--- src/rtl/addr8s_sat_acc_seq.sv ---
// Sequential saturating accumulator front-end for the 8-bit signed adder core.
// Each addition is issued twice with swapped operands; results are compared
// and the addition is retried up to MAX_RETRY times before flagging an error.
module addr8s_sat_acc_seq #(
  parameter int unsigned MAX_RETRY = 2
) (
  input  logic       clk,
  input  logic       rst,
  input  logic       in_valid,
  output logic       in_ready,
  input  logic [7:0] in_data,
  input  logic       in_last,
  output logic [7:0] add_a,
  output logic [7:0] add_b,
  input  logic [8:0] add_sum,
  output logic       out_valid,
  input  logic       out_ready,
  output logic [7:0] out_data,
  output logic [7:0] out_count,
  output logic       out_sat,
  output logic       out_err
);

  localparam int unsigned DW = 8;
  localparam int unsigned SW = 9;
  localparam int unsigned RW = 3;
  localparam int unsigned CW = 8;

  typedef enum logic [2:0] {IDLE, ADD1, ADD2, CHECK, OUT} state_t;

  state_t         state, state_nxt;
  logic [DW-1:0]  x;
  logic           last;
  logic [RW-1:0]  retry;
  logic [SW-1:0]  s1, s2;
  logic [DW-1:0]  acc;
  logic [CW-1:0]  count;
  logic           sat_flag;
  logic           err_flag;

  logic           match_c;
  logic           retry_ok_c;
  logic           ovf_c;
  logic [DW-1:0]  sat_c;
  logic [CW-1:0]  count_inc_c;

  // Redundancy compare, retry budget and saturation of the first result
  always_comb begin
    match_c     = (s1 == s2);
    retry_ok_c  = (retry < RW'(MAX_RETRY));
    ovf_c       = s1[8] ^ s1[7];
    sat_c       = s1[DW-1:0];
    if (ovf_c) sat_c = s1[8] ? 8'h80 : 8'h7F;
    count_inc_c = (count == 8'hFF) ? count : CW'(count + 8'd1);
  end

  // State register
  always_ff @(posedge clk or posedge rst) begin
    if (rst) state <= IDLE;
    else     state <= state_nxt;
  end

  // Next-state logic
  always_comb begin
    state_nxt = state;
    case (state)
      IDLE:    if (in_valid) state_nxt = ADD1;
      ADD1:    state_nxt = ADD2;
      ADD2:    state_nxt = CHECK;
      CHECK: begin
        if (!match_c && retry_ok_c) state_nxt = ADD1;
        else if (last)              state_nxt = OUT;
        else                        state_nxt = IDLE;
      end
      OUT:     if (out_ready) state_nxt = IDLE;
      default: state_nxt = IDLE;
    endcase
  end

  // State-decoded outputs; operands are quiet outside the two add phases
  always_comb begin
    in_ready  = 1'b0;
    out_valid = 1'b0;
    add_a     = '0;
    add_b     = '0;
    case (state)
      IDLE:    in_ready = 1'b1;
      ADD1: begin
        add_a = acc;
        add_b = x;
      end
      ADD2: begin
        add_a = x;
        add_b = acc;
      end
      OUT:     out_valid = 1'b1;
      default: ;
    endcase
  end

  // Datapath: sample capture, result capture, accumulate and frame flags
  always_ff @(posedge clk or posedge rst) begin
    if (rst) begin
      x        <= '0;
      last     <= 1'b0;
      retry    <= '0;
      s1       <= '0;
      s2       <= '0;
      acc      <= '0;
      count    <= '0;
      sat_flag <= 1'b0;
      err_flag <= 1'b0;
    end else begin
      case (state)
        IDLE: begin
          if (in_valid) begin
            x     <= in_data;
            last  <= in_last;
            retry <= '0;
          end
        end
        ADD1: s1 <= add_sum;
        ADD2: s2 <= add_sum;
        CHECK: begin
          if (match_c) begin
            acc      <= sat_c;
            sat_flag <= sat_flag | ovf_c;
            count    <= count_inc_c;
          end else if (retry_ok_c) begin
            retry <= RW'(retry + 3'd1);
          end else begin
            err_flag <= 1'b1;
            count    <= count_inc_c;
          end
        end
        OUT: begin
          if (out_ready) begin
            acc      <= '0;
            count    <= '0;
            sat_flag <= 1'b0;
            err_flag <= 1'b0;
          end
        end
        default: ;
      endcase
    end
  end

  assign out_data  = acc;
  assign out_count = count;
  assign out_sat   = sat_flag;
  assign out_err   = err_flag;

endmodule

--- config.mk ---
export PLATFORM = ihp-sg13g2
export DESIGN_NAME = addr8s_sat_acc_seq
export DESIGN_NICKNAME = d
export VERILOG_FILES = /design/src/rtl/addr8s_sat_acc_seq.sv
export SDC_FILE = /design/constraint.sdc
export NUM_CORES = 1
export LEC_CHECK = 0
export BUFFER_PORTS_ARGS = -buffer_cell sg13g2_buf_2
export CAP_MARGIN = 10
export CELL_PAD_IN_SITES_DETAIL_PLACEMENT = 2
export CELL_PAD_IN_SITES_GLOBAL_PLACEMENT = 2
export CORE_MARGIN = 24
export CORE_UTILIZATION = 40
export DETAILED_ROUTE_END_ITERATION = 8
export GPL_ROUTABILITY_DRIVEN = 0
export GPL_TIMING_DRIVEN = 0
export PLACE_DENSITY = 0.91
export SLEW_MARGIN = 15
export SYNTH_ARGS = -nofsm -noshare
export SYNTH_HDL_FRONTEND = slang
export SYNTH_SLANG_ARGS = --single-unit
--- constraint.sdc ---
create_clock -name clk -period 2.5 [get_ports clk]
set_input_delay 0.375 -clock clk [delete_from_list [all_inputs] [get_ports clk]]
set_output_delay 0.375 -clock clk [all_outputs]
set_load 0.02 [all_outputs]
# Word-level counts from Yosys, hierarchy flattened
# Cells that the tools add are included.
# Widths: inputs -> output; s select.
# op_classes
add_sub_neg,2
magnitude_cmp,1
n_eq_ne,13
muxes,28
bitwise_logic,2
n_reduce_logical,11
# op_table
cell,n
$pmux 8 s2,4
$mux 8,7
$mux 3,7
$pmux 3 s5,1
$ne 2x2->1 const B,6
$eq 9x9->1,1
$add 8x1->8 const B,1
$eq 8x8->1 const B,1
$reduce_and 4->1,2
$eq 3x2->1 const B,2
$mux 1,6
$pmux 3 s2,1
$reduce_and 3->1,2
$pmux 1 s2,2
$reduce_and 2->1,2
$reduce_bool 2->1,2
$add 3x1->3 const B,1
$eq 3x1->1 const B,1
$eq 3x3->1 const B,1
$logic_not 3->1,1
$lt 3x2->1 const B,1
$ne 3x3->1 const B,1
$logic_and 1x1->1,1
$logic_not 1->1,1
other kinds (2),2
# totals
regBits,51
elab_cells,67

# Depth between registers and ports, before layout
# Gate-level depths: netlist (run 1).
# depth
word_depth,5
depth_mapped,7

# Worst setup path after synthesis (run 1)
# OpenSTA, ideal clock, no wires.
# synth_path
kind,register to output
startpoint,register state[1]
endpoint,output port add_a[7]
t_arrival_ns,0.986
slack_ns,1.139
stages_incl_launch_ff,7
n_path_buf,2
cell_sequence,dfrbpq_1 -> nor2b_1 -> and2_1 -> buf_1 -> buf_1 -> a22oi_1 -> inv_1
# synth_via
elab_chain_len,2
word_cells_on_any_way,3
classes_between,eq/ne (2); mux (1)
# synth_rtl
item,line_no,rtl
start: declaration,31,"state_t state, state_nxt;"
start signal: assignment,60,else state <= state_nxt;
$eq 3x2->1 or $eq 3x1->1 (tied branches),86,case (state)
$pmux 8 s2 *,86,
end: declaration,13,"output logic [7:0] add_a,"
# Every way passes the cells marked *; elsewhere a longest branch is shown, timed or not.

# Worst setup path after layout (run 1)
# layout_path
startpoint,register state[1]
endpoint,output port add_b[4]
# layout_via
elab_chain_len,2
word_cells_on_any_way,3
classes_between,eq/ne (2); mux (1)
# layout_rtl
item,line_no,rtl
$eq 3x2->1 or $eq 3x1->1 (tied branches),86,
$pmux 8 s2 *,86,
end: declaration,14,"output logic [7:0] add_b,"
# Marked as above.

==> impl_results.md, run 1 <==
- Status: complete, no violations
- RSZ-0062 raised after global routing: false
- CP Buf/Inv Count: 5
- Headroom to the max-slew limit: 87.6%
- CP peak stage delay: 0.27 ns
- Reg-to-Reg Start: state[1]$_DFFE_PP0P_
- Endpoints failing setup: 0
- Clock sinks: 51
- Core Footprint: 11000 sq um
- Syn nets: 273
- Worst setup startpoint: state[1]$_DFFE_PP0P_
- Worst Skew: 0.00508 ns
- Largest net degree at the start of global routing: 9
- Routed WL per cell: 35.1 microns
- Post-route ant nets: 0
- Crit path max fanout: 8
- Max-fanout violation count: 0
- Share of layout cells above drive strength 1: 20.9%
- Critical Path AT: 1.70 ns
- CTS Buf Count: 9
- Synthesized cell area: 4680 sq um
- Worst-skew pair later-pin latency: 0.24 ns
- Total Neg Setup Slack: 0 ns
- Placed cells: 325
- Worst Setup Path Type: flop to output port
- First-pass GRT wire length: 18.4 mm
- Port Buffer Count: 57
- Unique masters post-synth: 27
- Critical Path Source Type: flop
- Nets: 358
- TritonCTS clock tree: built
- Initial antenna violation count: 0
- # Taps: 0
- Rows: 27
- Gr ovfl total: 0
- Lkg Pwr: 364 nW
- I/O pin cnt: 58
- Crit path time final: 2.08 ns
- MaxCap Viol Count: 0
- Drt pass-1 iters: 4
- DRT iter0 DRCs: 176
- Fillers: 724
- Tightest Pin Transition: 0.311 ns
- GRT Util Overall: 6.88%
- Fmax: 482 MHz
- Post-DP HPWL: 9.21 mm
- Clock Path Buffers: 2
- Syn Area/Cell: 18.7 sq um
- Vias in the first global route: 2460
- Yosys Warn Count: 1
- Sequential share of the synthesized area: 53.4%
- Final Hold Fails: 0
- Die width: 156 microns
- Non-filler cells, final: 339
- Family with the most delay on the worst path: buffers and inverters
- Cts repair resizes: 0
- Hold-fix buffers, CTS: 0
- Die Y: 156 microns
- Syn-to-layout area delta: 17.0%
- Crit-path cells: nor2b_1 > and2_1 > buf_1 > buf_1 > buf_1 > a22oi_1 > inv_1 > buf_2
- Tot Pwr: 3.47 mW
- Count of final max-slew check failures: 0
- Crit-path slowest cell: dfrbpq_1
- Die area: 24400 sq um
- Setup bufs post-CTS: 0
- Hold crit path type: flop to flop
- Via Count: 2254
- Clock Root Buffer: buf_4
- Ant diodes: 0
- Starting Density: 42.5%
- Residual DRC: 0
- Worst EP required: 2.12 ns
- Register bit total from synthesis: 51
- Top cell by count, worst path: buf_1
- CP Capture Type: output port
- Number of vias per cell: 6.65
- Final period utilization: 83.0%
- H-Tree Depth: 3
- Worst-path clk slew: 0.05 ns
- Final WL: 11.9 mm
- Power density cells: 633 nW/um^2
- Hold Startpoint: out_err$_DFFE_PP0P_
- Worst vdd ir: 0.00523 V
- Layout Utilization: 49.7%
- Post-Syn Instances: 251
-- per-stage QoR --
stage               hold slack, ns  instance area [sq um]  setup slack, ns
floorplan                    0.269                   4680             1.02
global placement             0.272                   5200            0.622
detailed placement           0.279                   5320            0.714
CTS                          0.287                   5480            0.424
global route                 0.283                   5480            0.270
finish                       0.290                   5480            0.424
-- synthesized netlist by cell type (all sizes together) --
master,number,area share [%]
dfrbpq,51,53
mux2,36,14
inv,24,2.8
a21oi,17,3.3
a22oi,16,3.7
nor2,16,2.5
buf,11,2.1
nand2,9,1.4
xor2,9,2.8
nor3,8,1.5
o21ai,8,1.5
and2,7,1.4
nand3,7,1.4
a221oi,6,1.9
nand4,5,1.2
a21o,4,1.1
nand2b,4,0.77
and3,3,0.81
and4,2,0.62
nand3b,2,0.54
nor2b,2,0.39
nor4,2,0.70
or2,2,0.39
-- sequential cells by signal (all words and copies together) (netlist names) --
| register | cells |
|---|---|
| state | 3 |
| last | 1 |
| out_data | 8 |
| x | 8 |
| s2 | 9 |
| s1 | 9 |
| out_err | 1 |
| out_count | 8 |
| out_sat | 1 |
| retry | 3 |
-- worst paths after layout --
check                                            to  slack (ns)  depth (start not counted)
min in group asynchronous      state[2]$_DFFE_PP0P_        0.53                          3
setup reg to reg           out_count[2]$_DFFE_PP0P_        0.94                          7
setup / recovery                           add_b[4]        0.42                          8
hold reg to reg                 out_err$_DFFE_PP0P_        0.29                          2
max in group asynchronous   out_data[3]$_DFFE_PP0P_        1.64                          4
hold / removal                  out_err$_DFFE_PP0P_        0.29                          2
-- cells by family after synthesis --
| kind of cell | after synthesis | synth area share [%] |
|---|---|---|
| xor gates and xnor gates | 9 | 2.79 |
| AOI/OAI and AO/OA | 51 | 11.5 |
| muxes | 36 | 14.0 |
| and+or+nand+nor | 69 | 13.5 |
| DFF | 51 | 53.4 |
| buffers and inverters | 35 | 4.84 |
-- cells in the final DEF, fill, tap and decap left out --
cell type,Yosys,routed
buf_4,2,11
nor2_1,16,16
nor3_1,8,8
nor2b_1,2,2
nand2_1,9,9
dfrbpq_1,51,51
a21o_1,4,4
buf_2,1,58
inv_1,24,29
nand4_1,5,5
a21oi_1,17,17
mux2_2,1,1
and4_1,2,2
buf_1,8,25
nor4_2,1,1
xor2_1,9,9
nor4_1,1,1
nand3b_1,2,2
nand2b_1,4,4
nand3_1,7,7
or2_1,2,2
o21ai_1,8,8
mux2_1,35,35
and2_1,7,7
a221oi_1,6,6
a22oi_1,16,16
and3_1,3,3
-- layer usage --
layer	share of wire, %	GRT usage [%]	vias to the layer above	wire, microns
Metal1	-	-	1103	-
Metal2	56	18.6	1108	6670
Metal3	42	9.84	43	4960
Metal4	2.3	0.0940	0	276
Metal5	0	0	-	0
-- worst min-delay path, delay by kind of cell (launching register included) --
| kind | cells | cell delay [ns] |
|---|---|---|
| AND/OR/NAND/NOR | 1 | 0.03 |
| AO/OA/AOI/OAI | 1 | 0.04 |
| flip-flops | 1 | 0.18 |
-- final cells by class --
| cell class | instances | area (sq um) | area share [%] |
|---|---|---|---|
| buffer | 11 | 96.2 | 1.75 |
| clock buffer | 9 | 131 | 2.38 |
| clock inverter | 5 | 27.2 | 0.497 |
| inverter | 24 | 131 | 2.38 |
| multi-input combinational | 165 | 1960 | 35.7 |
| sequential | 51 | 2500 | 45.6 |
| timing repair buffer | 74 | 640 | 11.7 |
-- report_power, final --
group	switching, mW	internal (mW)
logic	0.733	0.595
clock network	0.185	0.139
registers	0.231	1.59
total	1.15	2.32
(Power assumes the default switching activity.)
==> run 2: changes to the inputs <==
- ABC_AREA: unset -> 1
- CORE_UTILIZATION: 40 -> 31
- PLACE_DENSITY: 0.91 -> 0.81
- clock period: 2.5 -> 1.7 ns (I/O delays scaled with it)
==> run 2 against run 1 <==
Effect of this change: synthesized cell count increased by 25%; first-iteration DRC count decreased by 51%; final cell count grew 20%; critical path depth is 2 lower; clock-buffer cell count is the same; clock skew decreased by 0.0010 ns; worst hold slack worse by 0.091 ns; setup slack lost 0.26 ns; via count about the same; core utilization fell by 11 points; largest cell class unchanged; highest routed layer unchanged.
==> impl_results.md, run 2 <==
- CTS Buf Count: 9 (unchanged)
- Area taken by multi-input logic gates: 1810 sq um (-7.8%)
- Die area: 29200 sq um (+19%)
- Synth top area share: 53.5% (+0.14 points)
- Core Footprint: 14300 sq um (+30%)
- Final period utilization: 90.4%
- Post-route cell area: 5520 sq um (+0.76%)
- Drt pass-1 iters: 4 (unchanged)
- Most common library cells after synthesis: 72 x nand2_1, 51 x dfrbpq_1, 49 x inv_1, 46 x o21ai_1, 21 x a21oi_1
- Unique masters post-synth: 22 (-19%)
- Layout Utilization: 38.5% (-11 points)
- Crit path time final: 1.54 ns
- Residual DRC: 0 (unchanged)
- Yosys Warn Count: 1 (unchanged)
- Final WL: 11.4 mm (-3.9%)
- Reg-to-Reg Start: state[1]$_DFFE_PP0P_
- Die width: 171 microns (+9.3%)
- Port Buffer Count: 57 (unchanged)
- Fmax: 651 MHz
- Flop2flop setup slack: 0.17 ns (-0.77 ns)
- DRT iter0 DRCs: 87 (-51%)
- Largest net degree at the start of global routing: 9 (unchanged)
- Worst Skew: 0.00406 ns (-0.00102 ns)
- I/O pin cnt: 58 (unchanged)
- Status: complete, no violations
- Synth Flop Type: dfrbpq_1
- First-pass GRT wire length: 17.7 mm (-3.7%)
- Syn Area/Cell: 14.8 sq um (-21%)
- Die Y: 171 microns (+9.3%)
- Headroom to the max-slew limit: 85.4% (-2.2 points)
- Metal3 wire length: 4.81 mm (-2.9%)
- End of the critical path: add_b[2]
- Power density cells: 885 nW/um^2 (+40%)
- Top cell by count, worst path: buf_2
- FF-to-FF path depth: 10 (+3)
- Critical Path Source Type: flop
- Tightest Pin Transition: 0.367 ns (+0.0560 ns)
- Top-count cell post-synth: nand2_1
- Crit-path slowest cell: dfrbpq_1
- DP Area: 5320 sq um (-0.10%)
- Worst-path clk slew: 0.05 ns (about the same)
- Syn-to-layout area delta: 18.3%
- Routed WL per cell: 28.1 microns (-20%)
- Count of final max-slew check failures: 0 (unchanged)
- Max-fanout violation count: 0 (unchanged)
- Crit path max fanout: 8 (unchanged)
- H-Tree Depth: 3 (unchanged)
- Clock Path Buffers: 2 (unchanged)
- Critical Path AT: 1.28 ns (-0.42 ns)
- Hold Startpoint: in_data[4]
- Via Count: 2252 (-0.089%)
- Top flop regs: s1 (9), s2 (9)
- Register bit total from synthesis: 51 (unchanged)
- Worst vdd ir: 0.0221 V (+320%)
- Family with the most delay on the worst path: buffers and inverters
- MaxCap Viol Count: 0 (unchanged)
- Post-Syn Instances: 315 (+25%)
- CP Buf/Inv Count: 3 (-2)
- Metal2 WL: 6.61 mm (-0.83%)
- Rows: 31 (+15%)
- Number of vias per cell: 5.53 (-17%)
- Nets: 426 (+19%)
- CP Capture Type: output port
- GRT Util Overall: 5.49% (-1.4 points)
- Hold-fix buffers, CTS: 0 (unchanged)
- Synthesized cell area: 4670 sq um (-0.27%)
- # Taps: 0 (unchanged)
- Clock Root Buffer: buf_4
- Lkg Pwr: 561 nW (+54%)
- Metal4 wire length: 15 microns (-95%)
- Worst Setup Path Type: flop to output port
- Ant diodes: 0 (unchanged)
- Highest Signal Layer: Metal4
- Worst EP required: 1.44 ns (-0.68 ns)
- Worst-skew pair later-pin latency: 0.23 ns (about the same)
- CP peak stage delay: 0.22 ns (-0.05 ns)
- Sequential share of the synthesized area: 53.5% (+0.14 points)
- Reg2reg end: out_data[1]$_DFFE_PP0P_
- Initial antenna violation count: 0 (unchanged)
- RSZ-0062 raised after global routing: false
- Hold crit path type: input port to flop
- Share of layout cells above drive strength 1: 20.6% (-0.31 points)
- Post-route ant nets: 0 (unchanged)
- Gr ovfl total: 0 (unchanged)
- Worst setup startpoint: state[2]$_DFFE_PP0P_
- Starting Density: 32.6% (-9.9 points)
- TritonCTS clock tree: built
- Fillers: 1023 (+41%)
- Crit-path cells: nor2_2 > nand2_2 > buf_1 > buf_2 > o21ai_1 > buf_2
- Post-DP HPWL: 9.25 mm (+0.49%)
- Syn nets: 337 (+23%)
- Vias in the first global route: 2489 (+1.2%)
- Final Hold Fails: 0 (unchanged)
- Endpoints failing setup: 0 (unchanged)
- Clock sinks: 51 (unchanged)
- Register area: 2500 sq um (unchanged)
- Critical Path Stages: 6 (-2)
- Most common cell after layout, fill and taps aside: nand2_1
- Synth area leaders: dfrbpq_1 53%, nand2_1 11%, o21ai_1 8.9%
- Commonest non-fill, non-tap cells in the layout: 70 x nand2_1, 60 x buf_2, 53 x inv_1
- Area leader, netlist: dfrbpq_1
==> run 2: cell types whose count changed in the layout (fill, tap and decap cells not counted), sizes merged, moves of 8 or more <==
cell / before / now
xnor2: 0 / 8
o21ai: 8 / 46
inv: 29 / 54
nand3: 7 / 18
a22oi: 16 / 0
nand2: 9 / 75
mux2: 36 / 3
==> run 2: stage by stage <==
stage               setup TNS, ns  power, mW  instances  hold WS (ns)  setup WS [ns]
floorplan                       0       3.68        315         0.261          0.345
finish                          0       4.89        407         0.199          0.164
global route                    0       5.23        407         0.175         0.0118
global placement            -5.04       4.31        372         0.271         -0.116
CTS                             0       4.93        404         0.183        0.00180
detailed placement              0       4.43        390         0.275          0.145
==> run 2: how the worst min path moves through the flow <==
stage                           endpoint  slack (ns)  cells past startpoint
global placement    retry[2]$_DFFE_PP0P_        0.27                      1
detailed placement  retry[2]$_DFFE_PP0P_        0.28                      1
floorplan           retry[2]$_DFFE_PP0P_        0.26                      1
global route           s2[5]$_DFFE_PP0P_        0.18                      3
finish                  x[4]$_DFFE_PP0P_        0.20                      3
CTS                     x[4]$_DFFE_PP0P_        0.18                      3
==> run 2: layer usage <==
layer / GRT usage, % / vias up
Metal1: - / 1220
Metal2: 14.3 / 1026
Metal3: 8.29 / 6
Metal4: 0 / 0
Metal5: 0 / -
==> run 2: cells by family (layout without fill, tap and decap cells) <==
kind of cell | after synthesis | after routing | synth area share (%)
multiplexers | 3 | 3 | 1.17
flip-flops | 51 | 51 | 53.5
AO/OA/AOI/OAI | 67 | 67 | 13.0
XOR/XNOR | 10 | 10 | 3.11
buffers and inverters | 60 | 152 | 8.08
AND/OR/NAND/NOR | 124 | 124 | 21.1
==> run 2: area by class of cell <==
class / count / area share, %
clock inverters: 5 / 0.493
inverters: 49 / 4.86
repair buffers: 78 / 12.4
clock buffers: 9 / 2.37
flip-flops and latches: 51 / 45.2
multi-input cells: 204 / 32.7
plain buffers: 11 / 2.00
==> run 2: worst reg2reg max path, stage delays in order (launching register included) <==
cell	delay, ns
dfrbpq_1	0.23
inv_1	0.08
nand3_1	0.09
buf_1	0.16
nor2_1	0.17
nand2b_2	0.14
buf_4	0.12
buf_8	0.08
buf_1	0.18
nand2_1	0.09
o21ai_1	0.05
==> run 2: timing repair <==
item / 4_1_cts / 5_1_grt
pin swaps: 0 / 0
setup buffers: 0 / 3
gates resized for setup: 2 / 5
endpoints found under the setup margin: 10 / 13
==> run 2: report_power, final <==
group | total (mW) | internal, mW | switching [mW]
sequential | 2.57 | 2.33 | 0.243
combinational | 1.83 | 0.689 | 1.14
clock | 0.485 | 0.205 | 0.280
==> run 3: changes to the inputs <==
- ABC_AREA: 1 -> unset
- CORE_UTILIZATION: 31 -> 33
- PLACE_DENSITY: 0.81 -> 0.8
- RECOVER_POWER: unset -> 50
==> run 3 against run 2 <==
Effect of this change: clock-buffer cell count did not move; register-to-register slack worse by 0.05 ns; clock skew hardly changed; maximum frequency decreased by 5.1%; largest cell class unchanged; largest power group unchanged; highest routed layer unchanged.
==> impl_results.md, run 3 (same netlist as run 1, synthesis figures left out) <==
- Tightest Pin Transition: 0.337 ns (-0.0300 ns)
- Ant diodes: 0 (unchanged)
- Final WL: 11.6 mm (+1.4%)
- I/O pin cnt: 58 (unchanged)
- Crit path max fanout: 8 (unchanged)
- # Taps: 0 (unchanged)
- Worst setup startpoint: state[1]$_DFFE_PP0P_
- Gr ovfl total: 0 (unchanged)
- Core Footprint: 13500 sq um (-5.9%)
- Fillers: 911 (-11%)
- Clk pwr share: 9.4% (-0.5 points)
- P_int: 3.43 mW (+6.4%)
- Vias in the first global route: 2404 (-3.4%)
- Initial antenna violation count: 0 (unchanged)
- CP Capture Type: output port
- Drt pass-1 iters: 4 (unchanged)
- Clock Path Buffers: 2 (unchanged)
- CTS Buf Count: 9 (unchanged)
- Syn-to-layout area delta: 17.2%
- Reg-to-Reg Start: state[1]$_DFFE_PP0P_
- Most common cell after layout, fill and taps aside: dfrbpq_1
- DP Area: 5320 sq um (about the same)
- Crit path time final: 1.62 ns (+0.0824 ns)
- Routed WL per cell: 34.1 microns (+21%)
- Clock Root Buffer: buf_4
- Worst vdd ir: 0.00766 V (-65%)
- Status: complete, no violations
- Port Buffer Count: 57 (unchanged)
- Hold_ws: 0.183 ns (-0.0164 ns)
- Via Count: 2176 (-3.4%)
- Critical Path Source Type: flop
- First-pass GRT wire length: 17.8 mm (+0.53%)
- Rows: 30 (-3.2%)
- Starting Density: 34.7% (+2.1 points)
- DRT iter0 DRCs: 117 (+34%)
- Post-route cell area: 5490 sq um (-0.59%)
- Die Y: 167 microns (-2.1%)
- MaxCap Viol Count: 0 (unchanged)
- Final period utilization: 95.2% (+4.8 points)
- Worst-skew pair later-pin latency: 0.23 ns (about the same)
- Endpoints failing setup: 0 (unchanged)
- Worst EP required: 1.44 ns (about the same)
- Worst Setup Path Type: flop to output port
- Area taken by multi-input logic gates: 1960 sq um (+8.7%)
- Count of final max-slew check failures: 0 (unchanged)
- Switching power of the nets: 1.66 mW (-0.62%)
- Number of vias per cell: 6.40 (+16%)
- Worst Skew: 0.00455 ns (+0.000488 ns)
- Fmax: 618 MHz (-5.1%)
- Die area: 27900 sq um (-4.2%)
- GRT Util Overall: 5.61% (+0.12 points)
- Share of layout cells above drive strength 1: 18.2% (-2.4 points)
- Register area: 2500 sq um (unchanged)
- Clock sinks: 51 (unchanged)
- Hold crit path type: input port to flop
- Final Hold Fails: 0 (unchanged)
- Comb power frac: 38.2% (+0.7 points)
- Power density cells: 926 nW/um^2 (+4.6%)
- Nets: 359 (-16%)
- Headroom to the max-slew limit: 86.6% (+1.2 points)
- Critical Path AT: 1.36 ns (+0.08 ns)
- Die width: 167 microns (-2.1%)
- Post-DP HPWL: 9.23 mm (-0.24%)
- Layout Utilization: 40.7% (+2.2 points)
- Max-fanout violation count: 0 (unchanged)
- Top flop regs: s1 (9), s2 (9)
- Commonest non-fill, non-tap cells in the layout: 51 x dfrbpq_1, 44 x buf_2, 37 x buf_1
- TritonCTS clock tree: built
- H-Tree Depth: 3 (unchanged)
- Hold Startpoint: in_valid
- Hold-fix buffers, CTS: 0 (unchanged)
- Flop pwr share: 52.4% (-0.2 points)
- Worst-path clk slew: 0.05 ns (about the same)
- Post-route ant nets: 0 (unchanged)
- Largest net degree at the start of global routing: 9 (unchanged)
- Switching Share: 32.6% (-1.5 points)
- Residual DRC: 0 (unchanged)
- Lkg Pwr: 519 nW (-7.5%)
-- run 3: layer usage --
metal   routed length, microns  track usage [%]
Metal5                       0                0
Metal4                     139                0
Metal3                    4890             8.40
Metal2                    6570             14.7
-- run 3: worst max-delay path, stage by stage, from the launching register on --
cell      delay (ns)
dfrbpq_1        0.26
nor2b_1         0.15
and2_2          0.14
buf_1           0.08
buf_1           0.10
buf_2           0.15
a22oi_1         0.10
inv_1           0.06
buf_2           0.11
-- run 3: worst paths after layout --
| kind | to | slack, ns | cells past startpoint |
|---|---|---|---|
| min | retry[1]$_DFFE_PP0P_ | 0.18 | 2 |
| max reg2reg | out_count[2]$_DFFE_PP0P_ | 0.12 | 7 |
| max in group asynchronous | s1[5]$_DFFE_PP0P_ | 0.67 | 5 |
| max | add_a[1] | 0.08 | 8 |
| min reg2reg | out_err$_DFFE_PP0P_ | 0.29 | 2 |
| min in group asynchronous | retry[2]$_DFFE_PP0P_ | 0.42 | 3 |
-- run 3: power groups by stage --
stage	clock network, mW	logic (mW)	registers (mW)
after CTS	0.484	1.95	2.67
final	0.479	1.94	2.66
after global routing	0.526	2.12	2.73
after detailed placement	0	1.92	2.69
after floorplan	0	1.22	2.66
after global placement	0	1.81	2.66
-- run 3: metrics by stage --
stage	setup slack (ns)	std cells	total power, mW	TNS (ns)
floorplan	0.345	251	3.87	0
global placement	-0.104	308	4.47	-4.80
detailed placement	0.0103	324	4.61	0
CTS	0.00251	337	5.10	0
global route	-0.0258	340	5.38	-0.0832
finish	0.0813	340	5.08	0
-- run 3: layout make-up --
class	instances	area share, %
Buffer	10	1.78
Clock buffer	9	2.38
Clock inverter	5	0.496
Inverter	24	2.38
Multi-Input combinational cell	165	35.8
Sequential cell	51	45.5
Timing Repair Buffer	76	11.7
-- run 3: timing repair --
item | in CTS | in global routing
pin swaps | 1 | 1
setup buffers | 0 | 3
setup endpoints to repair | 13 | 14
cloned | 0 | 0
resized for setup | 6 | 6
